### config.mk
export PLATFORM = asap7
export DESIGN_NAME = vga_line_fetch_arbiter_flat
export DESIGN_NICKNAME = d
export VERILOG_FILES = /design/src/rtl/vga_line_fetch_arbiter_if.sv /design/src/rtl/vga_line_fetch_arbiter.sv /design/src/flat_wrapper.sv
export SDC_FILE = /design/constraint.sdc
export NUM_CORES = 1
export LEC_CHECK = 0
export BUFFER_PORTS_ARGS = -buffer_cell BUFx4_ASAP7_75t_R
export CORE_ASPECT_RATIO = 1.1
export CORE_MARGIN = 0.75
export CORE_UTILIZATION = 55
export CORNER = TC
export CTS_BUF_LIST = BUFx2_ASAP7_75t_R BUFx4_ASAP7_75t_R BUFx8_ASAP7_75t_R
export CTS_CLUSTER_DIAMETER = 5
export DETAILED_ROUTE_END_ITERATION = 10
export PLACE_DENSITY = 0.93
export RECOVER_POWER = 25
export SLEW_MARGIN = 20
export SYNTH_ARGS = -nofsm -noshare
export SYNTH_HDL_FRONTEND = slang
export SYNTH_SLANG_ARGS = --single-unit
### constraint.sdc
# times in ps, capacitances in fF
create_clock -name clk -period 420 [get_ports clk]
set_clock_uncertainty 15 [all_clocks]
set_input_delay 42 -clock clk [delete_from_list [all_inputs] [get_ports clk]]
set_output_delay 42 -clock clk [all_outputs]
set_load 3 [all_outputs]
### src/rtl/vga_line_fetch_arbiter_if.sv
// Shared frame-memory port plus convolution-client request channel.
// master = arbiter side, slave = memory/convolution environment side.
interface vga_line_fetch_arbiter_if #(
    parameter int unsigned ADDR_W = 19,
    parameter int unsigned DATA_W = 8
);
    logic              mem_req;
    logic              mem_we;
    logic [ADDR_W-1:0] mem_addr;
    logic [DATA_W-1:0] mem_wdata;
    logic [DATA_W-1:0] mem_rdata;
    logic              c_req;
    logic              c_we;
    logic [ADDR_W-1:0] c_addr;
    logic [DATA_W-1:0] c_wdata;
    logic              c_gnt;
    logic              c_rvalid;

    modport master (
        output mem_req, mem_we, mem_addr, mem_wdata, c_gnt, c_rvalid,
        input  mem_rdata, c_req, c_we, c_addr, c_wdata
    );

    modport slave (
        input  mem_req, mem_we, mem_addr, mem_wdata, c_gnt, c_rvalid,
        output mem_rdata, c_req, c_we, c_addr, c_wdata
    );
endinterface

### src/rtl/vga_line_fetch_arbiter.sv
// Line prefetch into a ping-pong buffer, sharing frame memory with the convolution engine.
// Optional CONV_ARB_FAIR_EN: C is granted one cycle after every 7 consecutive contended P grants.
module vga_line_fetch_arbiter #(
    parameter int unsigned       H_ACTIVE  = 640,
    parameter int unsigned       V_ACTIVE  = 480,
    parameter int unsigned       ADDR_W    = 19,
    parameter int unsigned       DATA_W    = 8,
    parameter logic [ADDR_W-1:0] BASE_ADDR = '0
) (
    input  logic                        clk,
    input  logic                        reset,
    input  logic                        frame_start,
    input  logic                        line_start,
    vga_line_fetch_arbiter_if.master    bus,
    output logic                        lb_we,
    output logic                        lb_bank,
    output logic [9:0]                  lb_waddr,
    output logic [DATA_W-1:0]           lb_wdata,
    output logic                        disp_bank,
    output logic                        fetch_busy,
    output logic                        underrun
);
    localparam int unsigned       XW       = 10;
    localparam int unsigned       LCW      = $clog2(V_ACTIVE + 1);
    localparam logic [XW-1:0]     XLast    = XW'(H_ACTIVE - 1);
    localparam logic [LCW-1:0]    LastLine = LCW'(V_ACTIVE - 1);
    localparam logic [LCW-1:0]    LineMax  = LCW'(V_ACTIVE);
    localparam logic [ADDR_W-1:0] LineStep = ADDR_W'(H_ACTIVE);

    typedef enum logic [1:0] {StIdle, StFetch, StDrain} state_e;

    state_e            state_q, state_d;
    logic [XW-1:0]     x_q, x_d;
    logic [ADDR_W-1:0] line_base_q, line_base_d;
    logic              fetch_bank_q, fetch_bank_d;
    logic [LCW-1:0]    line_cnt_q, line_cnt_d;
    logic              disp_bank_q, disp_bank_d;
    logic              underrun_q, underrun_d;
    logic              rd_pend_q, rd_bank_q, c_rvalid_q;
    logic [XW-1:0]     rd_x_q;
    logic              strobe, p_gnt, c_gnt, fair_stall;

    assign strobe = frame_start | line_start;
    // No prefetch issue in a strobe cycle: the fetch is being (re)started.
    assign p_gnt  = (state_q == StFetch) & ~strobe & ~fair_stall;
    assign c_gnt  = bus.c_req & ~p_gnt & ~reset;

`ifdef CONV_ARB_FAIR_EN
    logic [2:0] streak_q, streak_d;

    assign fair_stall = bus.c_req & (streak_q == 3'd7);

    always_comb begin
        streak_d = streak_q;
        if (state_q == StIdle || !bus.c_req || c_gnt) begin
            streak_d = '0;
        end else if (p_gnt) begin
            streak_d = streak_q + 3'd1;
        end
    end

    always_ff @(posedge clk or posedge reset) begin
        if (reset) begin
            streak_q <= '0;
        end else begin
            streak_q <= streak_d;
        end
    end
`else
    assign fair_stall = 1'b0;
`endif

    always_comb begin
        state_d      = state_q;
        x_d          = x_q;
        line_base_d  = line_base_q;
        fetch_bank_d = fetch_bank_q;
        line_cnt_d   = line_cnt_q;
        disp_bank_d  = disp_bank_q;
        underrun_d   = underrun_q;
        case (state_q)
            StFetch: begin
                if (p_gnt) begin
                    x_d = x_q + 1'b1;
                    if (x_q == XLast) state_d = StDrain;
                end
            end
            StDrain: state_d = StIdle;
            default: ;
        endcase
        if (frame_start) begin
            state_d      = StFetch;
            x_d          = '0;
            line_base_d  = BASE_ADDR;
            fetch_bank_d = 1'b0;
            line_cnt_d   = '0;
            disp_bank_d  = 1'b0;
        end else if (line_start) begin
            if (state_q != StIdle) underrun_d = 1'b1;
            disp_bank_d = line_cnt_q[0];
            if (line_cnt_q != LineMax) line_cnt_d = line_cnt_q + 1'b1;
            if (line_cnt_q < LastLine) begin
                state_d      = StFetch;
                x_d          = '0;
                fetch_bank_d = ~line_cnt_q[0];
                line_base_d  = line_base_q + LineStep;
            end else begin
                state_d = StIdle;
            end
        end
    end

    always_ff @(posedge clk or posedge reset) begin
        if (reset) begin
            state_q      <= StIdle;
            x_q          <= '0;
            line_base_q  <= BASE_ADDR;
            fetch_bank_q <= 1'b0;
            line_cnt_q   <= '0;
            disp_bank_q  <= 1'b0;
            underrun_q   <= 1'b0;
            rd_pend_q    <= 1'b0;
            rd_x_q       <= '0;
            rd_bank_q    <= 1'b0;
            c_rvalid_q   <= 1'b0;
        end else begin
            state_q      <= state_d;
            x_q          <= x_d;
            line_base_q  <= line_base_d;
            fetch_bank_q <= fetch_bank_d;
            line_cnt_q   <= line_cnt_d;
            disp_bank_q  <= disp_bank_d;
            underrun_q   <= underrun_d;
            rd_pend_q    <= p_gnt;
            c_rvalid_q   <= c_gnt & ~bus.c_we;
            if (p_gnt) begin
                rd_x_q    <= x_q;
                rd_bank_q <= fetch_bank_q;
            end
        end
    end

    always_comb begin
        bus.mem_req   = p_gnt | c_gnt;
        bus.mem_we    = c_gnt & bus.c_we;
        bus.mem_addr  = '0;
        bus.mem_wdata = '0;
        if (p_gnt) begin
            bus.mem_addr = line_base_q + ADDR_W'(x_q);
        end else if (c_gnt) begin
            bus.mem_addr  = bus.c_addr;
            bus.mem_wdata = bus.c_wdata;
        end
    end

    assign bus.c_gnt    = c_gnt;
    assign bus.c_rvalid = c_rvalid_q;

    // A strobe aborts the fetch, so the read landing this cycle is dropped.
    assign lb_we      = rd_pend_q & ~strobe;
    assign lb_bank    = rd_bank_q;
    assign lb_waddr   = rd_x_q;
    assign lb_wdata   = lb_we ? bus.mem_rdata : '0;
    assign disp_bank  = disp_bank_q;
    assign fetch_busy = (state_q != StIdle);
    assign underrun   = underrun_q;
endmodule

### src/flat_wrapper.sv
// flat-port wrapper written by rule: the top's interface ports become plain ports
module vga_line_fetch_arbiter_flat 
#(
    parameter int unsigned       H_ACTIVE  = 640,
    parameter int unsigned       V_ACTIVE  = 480,
    parameter int unsigned       ADDR_W    = 19,
    parameter int unsigned       DATA_W    = 8,
    parameter logic [ADDR_W-1:0] BASE_ADDR = '0
)
  (clk, reset, frame_start, line_start, lb_we, lb_bank, lb_waddr, lb_wdata, disp_bank, fetch_busy, underrun, bus_mem_req, bus_mem_we, bus_mem_addr, bus_mem_wdata, bus_c_gnt, bus_c_rvalid, bus_mem_rdata, bus_c_req, bus_c_we, bus_c_addr, bus_c_wdata);
  vga_line_fetch_arbiter_if #(.ADDR_W(ADDR_W), .DATA_W(DATA_W)) bus_i ();
  input  logic clk;
  input  logic reset;
  input  logic frame_start;
  input  logic line_start;
  output logic lb_we;
  output logic lb_bank;
  output logic [9:0] lb_waddr;
  output logic [DATA_W-1:0] lb_wdata;
  output logic disp_bank;
  output logic fetch_busy;
  output logic underrun;
  output wire logic [$bits(bus_i.mem_req)-1:0] bus_mem_req;
  output wire logic [$bits(bus_i.mem_we)-1:0] bus_mem_we;
  output wire logic [$bits(bus_i.mem_addr)-1:0] bus_mem_addr;
  output wire logic [$bits(bus_i.mem_wdata)-1:0] bus_mem_wdata;
  output wire logic [$bits(bus_i.c_gnt)-1:0] bus_c_gnt;
  output wire logic [$bits(bus_i.c_rvalid)-1:0] bus_c_rvalid;
  input wire logic [$bits(bus_i.mem_rdata)-1:0] bus_mem_rdata;
  input wire logic [$bits(bus_i.c_req)-1:0] bus_c_req;
  input wire logic [$bits(bus_i.c_we)-1:0] bus_c_we;
  input wire logic [$bits(bus_i.c_addr)-1:0] bus_c_addr;
  input wire logic [$bits(bus_i.c_wdata)-1:0] bus_c_wdata;
  assign bus_mem_req = bus_i.mem_req;
  assign bus_mem_we = bus_i.mem_we;
  assign bus_mem_addr = bus_i.mem_addr;
  assign bus_mem_wdata = bus_i.mem_wdata;
  assign bus_c_gnt = bus_i.c_gnt;
  assign bus_c_rvalid = bus_i.c_rvalid;
  assign bus_i.mem_rdata = bus_mem_rdata;
  assign bus_i.c_req = bus_c_req;
  assign bus_i.c_we = bus_c_we;
  assign bus_i.c_addr = bus_c_addr;
  assign bus_i.c_wdata = bus_c_wdata;
  vga_line_fetch_arbiter #(.H_ACTIVE(H_ACTIVE), .V_ACTIVE(V_ACTIVE), .ADDR_W(ADDR_W), .DATA_W(DATA_W), .BASE_ADDR(BASE_ADDR)) u_core (.clk(clk), .reset(reset), .frame_start(frame_start), .line_start(line_start), .bus(bus_i), .lb_we(lb_we), .lb_bank(lb_bank), .lb_waddr(lb_waddr), .lb_wdata(lb_wdata), .disp_bank(disp_bank), .fetch_busy(fetch_busy), .underrun(underrun));
endmodule
== Word-level counts from Yosys, hierarchy flattened ==
Cells that the tools add are included.

* Register bits after elaboration: 56
* Logic and storage cells: 72
* Memory bits (writable): 0
* ROM bits: 0
* Bits of input ports: 41
* Memories: 0
* Bits in latches: 0

* Equality and inequality tests: 6
* Bitwise operators: 14
* Magnitude comparators: 1
* Shifts and indexed selects: 0
* Add/subtract/negate cells: 4
* $mul: 0
* Reduce and logical (&&, ||, !) cells: 9
* Muxes and demuxes: 27
* Divide/modulo/power cells: 0

{| class="wikitable"
|+ Operators by type and width
! kind !! number
|-
| 19-bit 2-to-1 mux || 5
|-
| 10-bit 2-to-1 mux || 5
|-
| 9-bit 2-to-1 mux || 3
|-
| 8-bit 2-to-1 mux || 3
|-
| 19-bit by 10-bit adder with 19-bit output || 1
|-
| 19-bit by 10-bit adder with 19-bit output (second input constant) || 1
|-
| 10-bit by 1-bit adder with 10-bit output (second input constant) || 1
|-
| 10-bit == test (second input constant) || 1
|-
| 9-bit by 1-bit adder with 9-bit output (second input constant) || 1
|-
| 9-bit less-than comparator (second input constant) || 1
|-
| 9-bit != test (second input constant) || 1
|-
| 2-bit 2-to-1 mux || 4
|-
| 4-bit != test (second input constant) || 2
|-
| 2-bit nonzero test || 4
|-
| 1-bit AND || 6
|-
| 1-bit 2-to-1 mux || 6
|-
| 1-bit inverter || 6
|-
| 3-bit AND reduction || 2
|-
| 2-bit one-hot mux with 2 select lines || 1
|-
| 2-bit AND reduction || 2
|-
| 4-bit nonzero test || 1
|-
| 2-bit by 1-bit == test with 1-bit output (second input constant) || 1
|-
| 2-bit == test (second input constant) || 1
|-
| 1-bit OR || 2
|}

== Logic depth before layout (Yosys ltp) ==
Gate-level depths: netlist of the first run.

* Depth after elaboration: 8
* Mapped depth: 9

== Worst setup path before layout of the first run ==
Ideal clock, no wire load.

* Kind: in2out
* Start: input reset
* End: output bus_mem_wdata[0]
* Setup slack: 40.5 ps
* Stages: 4
* Required time: 363.0 ps
* Arrival time: 322.5 ps
* Cell sequence: INVx1 > AND3x1 > BUFx2 > AND2x2

* Word-level cells in the longest chain between the ends: 4

{| class="wikitable"
|+ Ends and longest elaborated chain
! what !! RTL line !! RTL
|-
| start, declared || flat_wrapper.sv:13 || <nowiki>input logic reset;</nowiki>
|-
| 1-bit inverter || vga_line_fetch_arbiter.sv:46 || <nowiki>assign c_gnt = bus.c_req & ~p_gnt & ~reset;</nowiki>
|-
| 1-bit AND || vga_line_fetch_arbiter.sv:46 ||
|-
| named net bus_c_gnt || flat_wrapper.sv:27 || <nowiki>output wire logic [$bits(bus_i.c_gnt)-1:0] bus_c_gnt;</nowiki>
|-
| 8-bit 2-to-1 mux || vga_line_fetch_arbiter.sv:150 || <nowiki>end else if (c_gnt) begin</nowiki>
|-
| 8-bit 2-to-1 mux || vga_line_fetch_arbiter.sv:148 || <nowiki>if (p_gnt) begin</nowiki>
|-
| end, declared || flat_wrapper.sv:26 || <nowiki>output wire logic [$bits(bus_i.mem_wdata)-1:0] bus_mem_wdata;</nowiki>
|}

The timed path passes the listed nets, and every way through them passes these cells.

== Final worst setup path of the first run ==
* Start: register u_core.line_base_q[9]
* End: output bus_mem_addr[16]

* Word-level cells in the longest chain between the ends: 2

{| class="wikitable"
|+ Ends and longest elaborated chain
! what !! RTL line !! RTL
|-
| start, declared || vga_line_fetch_arbiter.sv:34 || <nowiki>logic [ADDR_W-1:0] line_base_q, line_base_d;</nowiki>
|-
| start signal, assigned || vga_line_fetch_arbiter.sv:129 || <nowiki>line_base_q <= line_base_d;</nowiki>
|-
| 19-bit by 10-bit adder with 19-bit output || vga_line_fetch_arbiter.sv:149 || <nowiki>bus.mem_addr = line_base_q + ADDR_W'(x_q);</nowiki>
|-
| 19-bit 2-to-1 mux || vga_line_fetch_arbiter.sv:148 ||
|-
| end, declared || flat_wrapper.sv:25 || <nowiki>output wire logic [$bits(bus_i.mem_addr)-1:0] bus_mem_addr;</nowiki>
|}

Every way passes these cells.

==> results of run 1 <==
per-layer routing:
layer | track usage (%) | vias up | part of all wire, %
M1 | - | 1349 | -
M6 | 0 | 0 | 0
M4 | 3.19 | 48 | 12
M5 | 3.01 | 0 | 3.7
M3 | 21.9 | 279 | 51
M2 | 22.3 | 1870 | 33
M7 | 0 | - | 0
placed cells by master (no fill, tap or decap), drive strengths merged:
master     instances
AOI21              6
OA22               1
AOI211             1
AO21               7
TIEHI             49
AOI221             1
AND4               6
BUF              120
AND5               1
OR4                9
OA31               1
XOR2               8
OR2               10
OA21              16
XNOR2             10
DFFASRHQN         49
AO22              12
INV               41
NOR2               6
AO32               7
OAI21             11
NAND2             18
OR3               24
MAJ                1
OA211              3
OR5                4
AND3              24
AND2              27
area by class of cell:
class / count / area (um2) / share of cell area, %
flip-flops and latches: 49 / 18.6 / 31.5
inverters: 38 / 1.71 / 2.89
multi-input cells: 214 / 22.6 / 38.3
clock inverters: 3 / 0.204 / 0.346
repair buffers: 115 / 11.4 / 19.3
well taps: 68 / 1.98 / 3.36
clock buffers: 5 / 0.365 / 0.619
tie cells: 49 / 2.14 / 3.64
flip-flops by register name (all words and copies together) (netlist names):
signal	cells
u_core.lb_waddr	10
u_core.lb_bank	1
u_core.state_q	2
u_core.line_base_q	12
u_core.disp_bank	1
u_core.line_cnt_q	9
u_core.underrun	1
u_core.x_q	10
u_core.fetch_bank_q	1
u_core.bus.c_rvalid	1
u_core.rd_pend_q	1
path summary, 6_finish.rpt:
check / to / from / slack, ps
worst max-delay path: bus_mem_addr[16] / u_core.line_base_q[9] / 12
worst min-delay path: u_core.bus.c_rvalid / bus_c_we / 7
worst max register to register: u_core.line_base_q[7] / u_core.line_cnt_q[0] / 93
worst min register to register: u_core.lb_waddr[0] / u_core.lb_waddr[0] / 43
max in group asynchronous: u_core.lb_bank / reset / 298
min in group asynchronous: u_core.x_q[9] / reset / 45
through the flow:
stage | power [mW] | area [um2] | std cells | hold slack [ps]
final | 0.261 | 58.9 | 541 | 6.57
after global routing | 0.270 | 58.9 | 541 | 2.61
after CTS | 0.260 | 57.9 | 530 | 0.401
after detailed placement | 0.201 | 57.1 | 519 | 45.6
after global placement | 0.200 | 57.1 | 519 | 46.9
after floorplan | 0.171 | 46.8 | 373 | 38.1
cells in the mapped netlist (all sizes together), types with 3 or more instances:
| library cell | instances | area share, % |
|---|---|---|
| XOR2 | 8 | 2.9 |
| AO21 | 7 | 1.4 |
| OR3 | 24 | 4.7 |
| AND2 | 27 | 5.4 |
| INV | 38 | 3.8 |
| OR2 | 10 | 2.0 |
| DFFASRHQN | 49 | 42 |
| NOR2 | 6 | 1.2 |
| AOI21 | 6 | 1.6 |
| AND4 | 6 | 1.4 |
| OR4 | 9 | 2.1 |
| OAI21 | 11 | 2.9 |
| OA21 | 16 | 3.7 |
| OA211 | 3 | 0.78 |
| BUF | 23 | 4.2 |
| OR5 | 4 | 1.0 |
| AO22 | 12 | 3.5 |
| AND3 | 24 | 4.7 |
| AO32 | 7 | 1.8 |
| XNOR2 | 10 | 3.7 |
| NAND2 | 18 | 3.5 |
critical path: stages, from the launching register on:
cell and delay (ps):
DFFASRHQNx1 91, OR3x1 38, OA31x2 41, OR3x1 38
XOR2x2 35, AO22x1 22, BUFx4 27
logic make-up after synthesis:
family                     count (synthesis)  share of synthesized area [%]
adders and majority gates                  1                          0.294
DFF                                       49                           41.6
and+or+nand+nor                          129                           26.2
xor gates and xnor gates                  18                           6.53
buffers and inverters                     61                           7.97
other                                      1                         0.0979
AOI/OAI and AO/OA                         66                           17.3
repair_timing:
item,in CTS,in global routing
hold buffers,2,1
endpoints found under the setup margin,20,22
resized for setup,2,2
setup buffers,1,10
hold endpoints to repair,5,1
power groups by stage:
stage	clock, mW	sequential [mW]	combinational [mW]
2_1_floorplan	0	0.110	0.0612
3_3_place_gp	0	0.111	0.0890
3_5_place_dp	0	0.111	0.0900
4_1_cts	0.0608	0.108	0.0910
5_1_grt	0.0645	0.108	0.0973
6_report	0.0603	0.107	0.0931
==> results.sh, run 1 <==
export IMPL_drtPass1Iterations=2
export IMPL_htreeDepth=2
export IMPL_initial_core_util_pct=57.0
export IMPL_gp_congestion=0.590
export IMPL_synth_warnings=1
export IMPL_p_int_mw=0.164
export IMPL_hp_class="input port to flip-flop"
export IMPL_seq_power_share_pct=41.2
export IMPL_fmax_mhz=2450
export IMPL_core_area_um2=78.3
export IMPL_drtIter0Drc=89
export IMPL_port_buffers=94
export IMPL_layout_drive_gt1_share_pct=42.7
export IMPL_drt_total_wl_um=953
export IMPL_ant_nets=0
export IMPL_ios=95
export IMPL_powerDensity_nw_per_um2=4420
export IMPL_arrival_ps=351
export IMPL_synth_seq_cells=49
export IMPL_vias=3546
export IMPL_clock_tree_buffer_depth=2
export IMPL_comb_power_share_pct=35.7
export IMPL_outcome="finished clean"
export IMPL_setup_tns_ps=0
export IMPL_timing_final_crit_period_ps=408
export IMPL_nets=513
export IMPL_fillerInstances=399
export IMPL_cp_required_ps=363
export IMPL_p_sw_share_pct=37.1
export IMPL_crit_fanout=9
export IMPL_grt_pass1_vias=3305
export IMPL_end_kind="primary output"
export IMPL_root_buffer="BUFx2"
export IMPL_clockPowerShare_pct=23.1
export IMPL_wl_m3_um=489
export IMPL_peakVddDrop_mv=1.68
export IMPL_finalHoldViolations=0
export IMPL_syn_area_um2=44.7
export IMPL_die_x_um=10.1
export IMPL_synth_cells=325
export IMPL_cts_tree="built"
export IMPL_clk_latency_ps=58
export IMPL_power_switching_mw=0.0967
export IMPL_cts_buffers=5
export IMPL_criticalPathCategory="flip-flop to primary output"
export IMPL_drc=0
export IMPL_via_per_inst=6.55
export IMPL_dieHeight_um=11.0
export IMPL_clkTransAtPathRegs_ps=45
export IMPL_post_route_util_pct=75.2
export IMPL_wl_m4_um=116
export IMPL_area_growth_pct=32.0
export IMPL_grt_pass1_wl_mm=1.50
export IMPL_wire_per_inst_um=1.76
export IMPL_slew_headroom_pct=32.0
export IMPL_setup_violations=0
export IMPL_async_flop_share_pct=100
export IMPL_rows=34
export IMPL_grt_overflow_total=0
export IMPL_p_leak_nw=49.3
export IMPL_yosys_most_used_dff="DFFASRHQNx1"
export IMPL_max_cap_viol_count=0
export IMPL_synthDistinctLibCells=35
export IMPL_hold_depth=4
export IMPL_finalCritPeriodShare_pct=97.1
export IMPL_wl_m2_um=311
export IMPL_dieArea_um2=110
export IMPL_grt_max_degree=51
export IMPL_antenna_cells=0
export IMPL_rsz0062_at_grt="no"
export IMPL_place_hpwl_um=714
export IMPL_pre_cts_slack_ps=53.9
export IMPL_yosysSeqAreaShare_pct=41.6
export IMPL_setup_slack_ps=12.1
export IMPL_worstRegToRegCells=6
export IMPL_slew_violations=0
export IMPL_syn_area_per_cell_um2=0.137
export IMPL_start_kind="flip-flop"
export IMPL_grt_usage_pct=10.3
export IMPL_cts_sinks=49
export IMPL_worst_pin_slew_ps=217
No activity file was read; power rests on OpenSTA's default activity.
==> run 2: changes to the inputs <==
- CELL_PAD_IN_SITES_DETAIL_PLACEMENT: default -> 0
- CELL_PAD_IN_SITES_GLOBAL_PLACEMENT: default -> 1
- CORE_UTILIZATION: 55 -> 43
- PLACE_DENSITY: 0.93 -> 0.94
==> results.sh, run 2 (synthesized netlist as in run 1, its figures left out) <==
export IMPL_outcome="finished clean"
export IMPL_clkTransAtPathRegs_ps=45
export IMPL_slew_violations=0
export IMPL_largest_reg_flops=12
export IMPL_cp_required_ps=363
export IMPL_place_area_um2=57.5
export IMPL_worst_pin_slew_ps=226
export IMPL_start_kind="flip-flop"
export IMPL_setup_violations=0
export IMPL_nets=513
export IMPL_cts_buffers=5
export IMPL_die_x_um=11.2
export IMPL_fin_cells=550
export IMPL_rsz0062_at_grt="yes"
export IMPL_wire_per_inst_um=1.71
export IMPL_powerDensity_nw_per_um2=4330
export IMPL_hp_class="input port to flip-flop"
export IMPL_root_buffer="BUFx2"
export IMPL_finalHoldViolations=0
export IMPL_peakVddDrop_mv=1.65
export IMPL_rows=39
export IMPL_timing_final_crit_period_ps=410
export IMPL_setup_tns_ps=0
export IMPL_drt_total_wl_um=942
export IMPL_finalCritPeriodShare_pct=97.6
export IMPL_final_common_cell="BUFx4"
export IMPL_criticalPathCategory="flip-flop to primary output"
export IMPL_slew_headroom_pct=29.4
export IMPL_regMostFlops="u_core.line_base_q"
export IMPL_clk_latency_ps=58
export IMPL_fillerInstances=555
export IMPL_ant_nets=0
export IMPL_mostFrequentLayoutCells="94 x BUFx4, 49 x DFFASRHQNx1, 49 x TIEHIx1"
export IMPL_grt_pass1_wl_mm=1.52
export IMPL_max_cap_viol_count=0
export IMPL_gp_congestion=0.541
export IMPL_initial_core_util_pct=43.9
export IMPL_dp_cells=530
export IMPL_p_leak_nw=49.0
export IMPL_stdcell_area_um2=59.0
export IMPL_dieArea_um2=137
export IMPL_area_growth_pct=32.2
export IMPL_vias=3429
export IMPL_grt_pass1_vias=3333
export IMPL_p_total_mw=0.256
export IMPL_core_area_um2=102
export IMPL_layout_drive_gt1_share_pct=42.2
export IMPL_holdWs_ps=5.22
export IMPL_cts_tree="built"
export IMPL_cts_sinks=49
export IMPL_dieHeight_um=12.2
export IMPL_end_kind="primary output"
export IMPL_drtPass1Iterations=4
export IMPL_drtIter0Drc=89
export IMPL_port_buffers=94
export IMPL_place_hpwl_um=731
export IMPL_antenna_cells=0
export IMPL_ios=95
export IMPL_fmax_mhz=2440
export IMPL_clock_tree_buffer_depth=2
export IMPL_grt_overflow_total=0
export IMPL_via_per_inst=6.23
export IMPL_crit_fanout=9
export IMPL_grt_max_degree=51
export IMPL_drc=0
export IMPL_htreeDepth=2
export IMPL_arrival_ps=353
export IMPL_grt_usage_pct=8.55
==> run 2: repair_timing <==
item                                    CTS  global route
setup buffers                             0            10
hold endpoints to repair                  6             1
resized for setup                         0             1
endpoints found under the setup margin    0            19
hold buffers                              2             1
==> run 2: path summary, 6_finish.rpt <==
kind / startpoint / end / slack [ps] / cells after the start
max in group asynchronous: reset / u_core.line_base_q[16] / 292 / 3
min in group asynchronous: reset / u_core.lb_waddr[8] / 40 / 3
max: u_core.line_base_q[9] / bus_mem_addr[16] / 10 / 6
min: bus_c_we / u_core.bus.c_rvalid / 5 / 4
max reg2reg: u_core.line_cnt_q[0] / u_core.line_base_q[7] / 80 / 5
min reg2reg: u_core.lb_waddr[0] / u_core.lb_waddr[0] / 43 / 1
==> run 2: worst max-delay path: stages (launching register included) <==
cell         delay, ps
DFFASRHQNx1         91
OR3x1               38
OA31x2              41
OR3x1               38
XOR2x2              36
AO22x1              23
BUFx4               28
==> run 2: layout make-up <==
cell class,count,area (um2),area share [%]
repair buffers,115,11.4,19.3
well taps,78,2.27,3.85
clock buffers,5,0.365,0.617
multi-input cells,214,22.5,38.1
flip-flops and latches,49,18.6,31.5
tie cells,49,2.14,3.63
clock inverters,2,0.131,0.222
inverters,38,1.69,2.86
==> run 2: per-layer routing <==
layer,global-route usage (%),up-vias,routed length (um)
M1,-,1347,-
M2,17.6,1804,304
M3,19.1,210,510
M4,2.11,68,85
M5,2.57,0,41
M6,0,0,0
M7,0,-,0
==> run 2: per-stage QoR <==
stage / utilization [%] / setup WS [ps]
2_1_floorplan: - / 40.5
3_3_place_gp: 56.5 / 75.4
3_5_place_dp: 56.5 / 73.3
4_1_cts: 57.1 / 2.07
5_1_grt: 58.0 / -2.04
6_report: 58.0 / 10.1
==> run 2: power breakdown <==
| group | leakage, nW | switching, mW | internal (mW) | total [mW] |
|---|---|---|---|---|
| Sequential | 7.57 | 0.00874 | 0.102 | 0.110 |
| Clock | 0.469 | 0.0431 | 0.0139 | 0.0570 |
| Combinational | 41.0 | 0.0421 | 0.0461 | 0.0882 |
==> run 3: changes to the inputs <==
--- a/config.mk
+++ b/config.mk
@@ -16,5 +16,5 @@
 export CTS_CLUSTER_DIAMETER = 5
 export DETAILED_ROUTE_END_ITERATION = 10
-export PLACE_DENSITY = 0.94
+export PLACE_DENSITY_LB_ADDON = 0.1
 export RECOVER_POWER = 25
 export SLEW_MARGIN = 20
==> constraint.sdc (replaced) <==
# times in ps, capacitances in fF
create_clock -name clk -period 420 [get_ports clk]
set_clock_uncertainty 15 [all_clocks]
set_input_delay 63 -clock clk [delete_from_list [all_inputs] [get_ports clk]]
set_output_delay 63 -clock clk [all_outputs]
set_load 3 [all_outputs]
==> results.sh, run 3 (synthesized netlist as in run 1, its figures left out) <==
export IMPL_outcome="finished clean"
export IMPL_clockPowerShare_pct=26.3
export IMPL_wl_m2_um=358
export IMPL_initial_core_util_pct=43.9
export IMPL_p_sw_share_pct=34.6
export IMPL_via_per_inst=6.39
export IMPL_hold_path_endpoint="u_core.line_cnt_q[1]"
export IMPL_die_x_um=11.2
export IMPL_post_route_util_pct=58.6
export IMPL_mostFrequentLayoutCells="94 x BUFx4, 49 x DFFASRHQNx1, 49 x TIEHIx1"
export IMPL_drtIter0Drc=78
export IMPL_wl_m4_um=79
export IMPL_grt_pass1_vias=3397
export IMPL_peakVddDrop_mv=2.13
export IMPL_r2r_slack_ps=88
export IMPL_clk_latency_ps=58
export IMPL_drt_total_wl_um=990
export IMPL_fmax_mhz=2450
export IMPL_area_growth_pct=33.5
export IMPL_postCtsHoldBufs=0
export IMPL_cts_tree="built"
export IMPL_place_area_um2=57.8
export IMPL_hold_depth=2
export IMPL_rsz0062_at_grt="yes"
export IMPL_setup_slack_ps=12.2
export IMPL_nets=516
export IMPL_r2r_start="u_core.x_q[2]"
export IMPL_path_cells="OR3x1 -> OA31x2 -> BUFx3 -> OR3x1 -> NAND2x1 -> AO32x1 -> BUFx4"
export IMPL_worstRegToRegCells=5
export IMPL_holdCritStartpoint="frame_start"
export IMPL_start_kind="flip-flop"
export IMPL_pre_cts_slack_ps=51.8
export IMPL_seq_power_share_pct=39.2
export IMPL_drtPass1Iterations=3
export IMPL_slew_violations=0
export IMPL_stdcell_area_um2=59.6
export IMPL_grt_overflow_total=0
export IMPL_comb_power_share_pct=34.6
export IMPL_gp_congestion=0.529
export IMPL_finalCritPeriodShare_pct=97.1
export IMPL_final_common_cell="BUFx4"
export IMPL_power_switching_mw=0.0947
export IMPL_grt_usage_pct=9.08
export IMPL_htreeDepth=2
export IMPL_finalHoldViolations=0
export IMPL_antenna_cells=0
export IMPL_cp_common_cell="OR3x1"
export IMPL_p_leak_nw=50.1
export IMPL_slew_headroom_pct=29.2
export IMPL_p_int_mw=0.179
export IMPL_hp_class="input port to flip-flop"
export IMPL_grt_max_degree=50
export IMPL_port_buffers=94
export IMPL_critPathSlowestCell="DFFASRHQNx1"
export IMPL_crit_fanout=6
export IMPL_drc=0
export IMPL_powerDensity_nw_per_um2=4590
export IMPL_root_buffer="BUFx2"
export IMPL_max_cap_viol_count=0
export IMPL_dieHeight_um=12.2
export IMPL_clkTransAtPathRegs_ps=43
export IMPL_vias=3539
export IMPL_core_area_um2=102
export IMPL_end_kind="primary output"
export IMPL_ant_nets=0
export IMPL_crit_path_max_incr_delay_ps=77
export IMPL_ios=95
export IMPL_timing_final_crit_period_ps=408
export IMPL_setup_violations=0
export IMPL_worst_pin_slew_ps=227
export IMPL_clock_tree_buffer_depth=2
export IMPL_dieArea_um2=137
export IMPL_place_hpwl_um=754
export IMPL_largest_reg_flops=12
export IMPL_reg2reg_to="u_core.x_q[9]"
export IMPL_cp_required_ps=342
export IMPL_rows=39
export IMPL_cts_buffers=5
export IMPL_wire_per_inst_um=1.79
export IMPL_wl_m3_um=503
export IMPL_cts_sinks=49
export IMPL_regMostFlops="u_core.line_base_q"
export IMPL_criticalPathCategory="flip-flop to primary output"
export IMPL_grt_pass1_wl_mm=1.61
export IMPL_layout_drive_gt1_share_pct=42.9
export IMPL_arrival_ps=330
run 3: how the worst max path moves through the flow:
stage,startpoint,endpoint,slack (ps),depth (start not counted)
floorplan,frame_start,bus_mem_addr[15],69,8
global placement,u_core.line_base_q[10],bus_mem_addr[16],52,6
detailed placement,line_start,bus_mem_addr[2],52,7
CTS,u_core.line_base_q[11],bus_mem_addr[16],0.6,5
global route,u_core.line_base_q[9],bus_mem_addr[13],-1,7
finish,u_core.line_base_q[9],bus_mem_addr[13],12,7
run 3: critical path: cells and delay by family, from the launching register on:
kind	cells	cell delay, ps
simple gates	3	80
buf+inv	2	53
flops	1	77
compound gates	2	61
run 3: repair_timing:
item / CTS / global route
cloned: 0 / 0
pin swaps: 0 / 0
resized for setup: 1 / 0
setup buffers: 4 / 8
setup endpoints to repair: 28 / 19
run 3: final cells by class:
type                            count  area, um2
Timing Repair Buffer              118       11.7
Clock buffer                        7      0.714
Fill cell                         583       42.2
Multi-Input combinational cell    214       22.5
Sequential cell                    49       18.6
Clock inverter                      1     0.0583
Tie cell                           49       2.14
Tap cell                           78       2.27
Inverter                           38       1.69
run 3: power by group through the flow:
| stage | combinational (mW) | sequential [mW] | clock (mW) |
|---|---|---|---|
| floorplan | 0.0612 | 0.110 | 0 |
| global placement | 0.0907 | 0.112 | 0 |
| detailed placement | 0.0911 | 0.112 | 0 |
| CTS | 0.0940 | 0.107 | 0.0739 |
| global route | 0.0993 | 0.108 | 0.0774 |
| finish | 0.0945 | 0.107 | 0.0718 |
run 3: layer usage:
| metal | GRT usage (%) | share of wire, % |
|---|---|---|
| M2 | 20.1 | 36 |
| M3 | 18.9 | 51 |
| M4 | 2.56 | 8.0 |
| M5 | 2.69 | 4.8 |
| M6 | 0 | 0 |
| M7 | 0 | 0 |
run 3: metrics by stage:
step / power, mW / instances / hold WS, ps / setup TNS, ps
6_report: 0.273 / 554 / 7.77 / 0
4_1_cts: 0.275 / 546 / 5.58 / 0
2_1_floorplan: 0.171 / 373 / 41.0 / 0
3_5_place_dp: 0.203 / 534 / 43.9 / 0
3_3_place_gp: 0.202 / 534 / 44.5 / 0
5_1_grt: 0.284 / 554 / 4.40 / -2.84
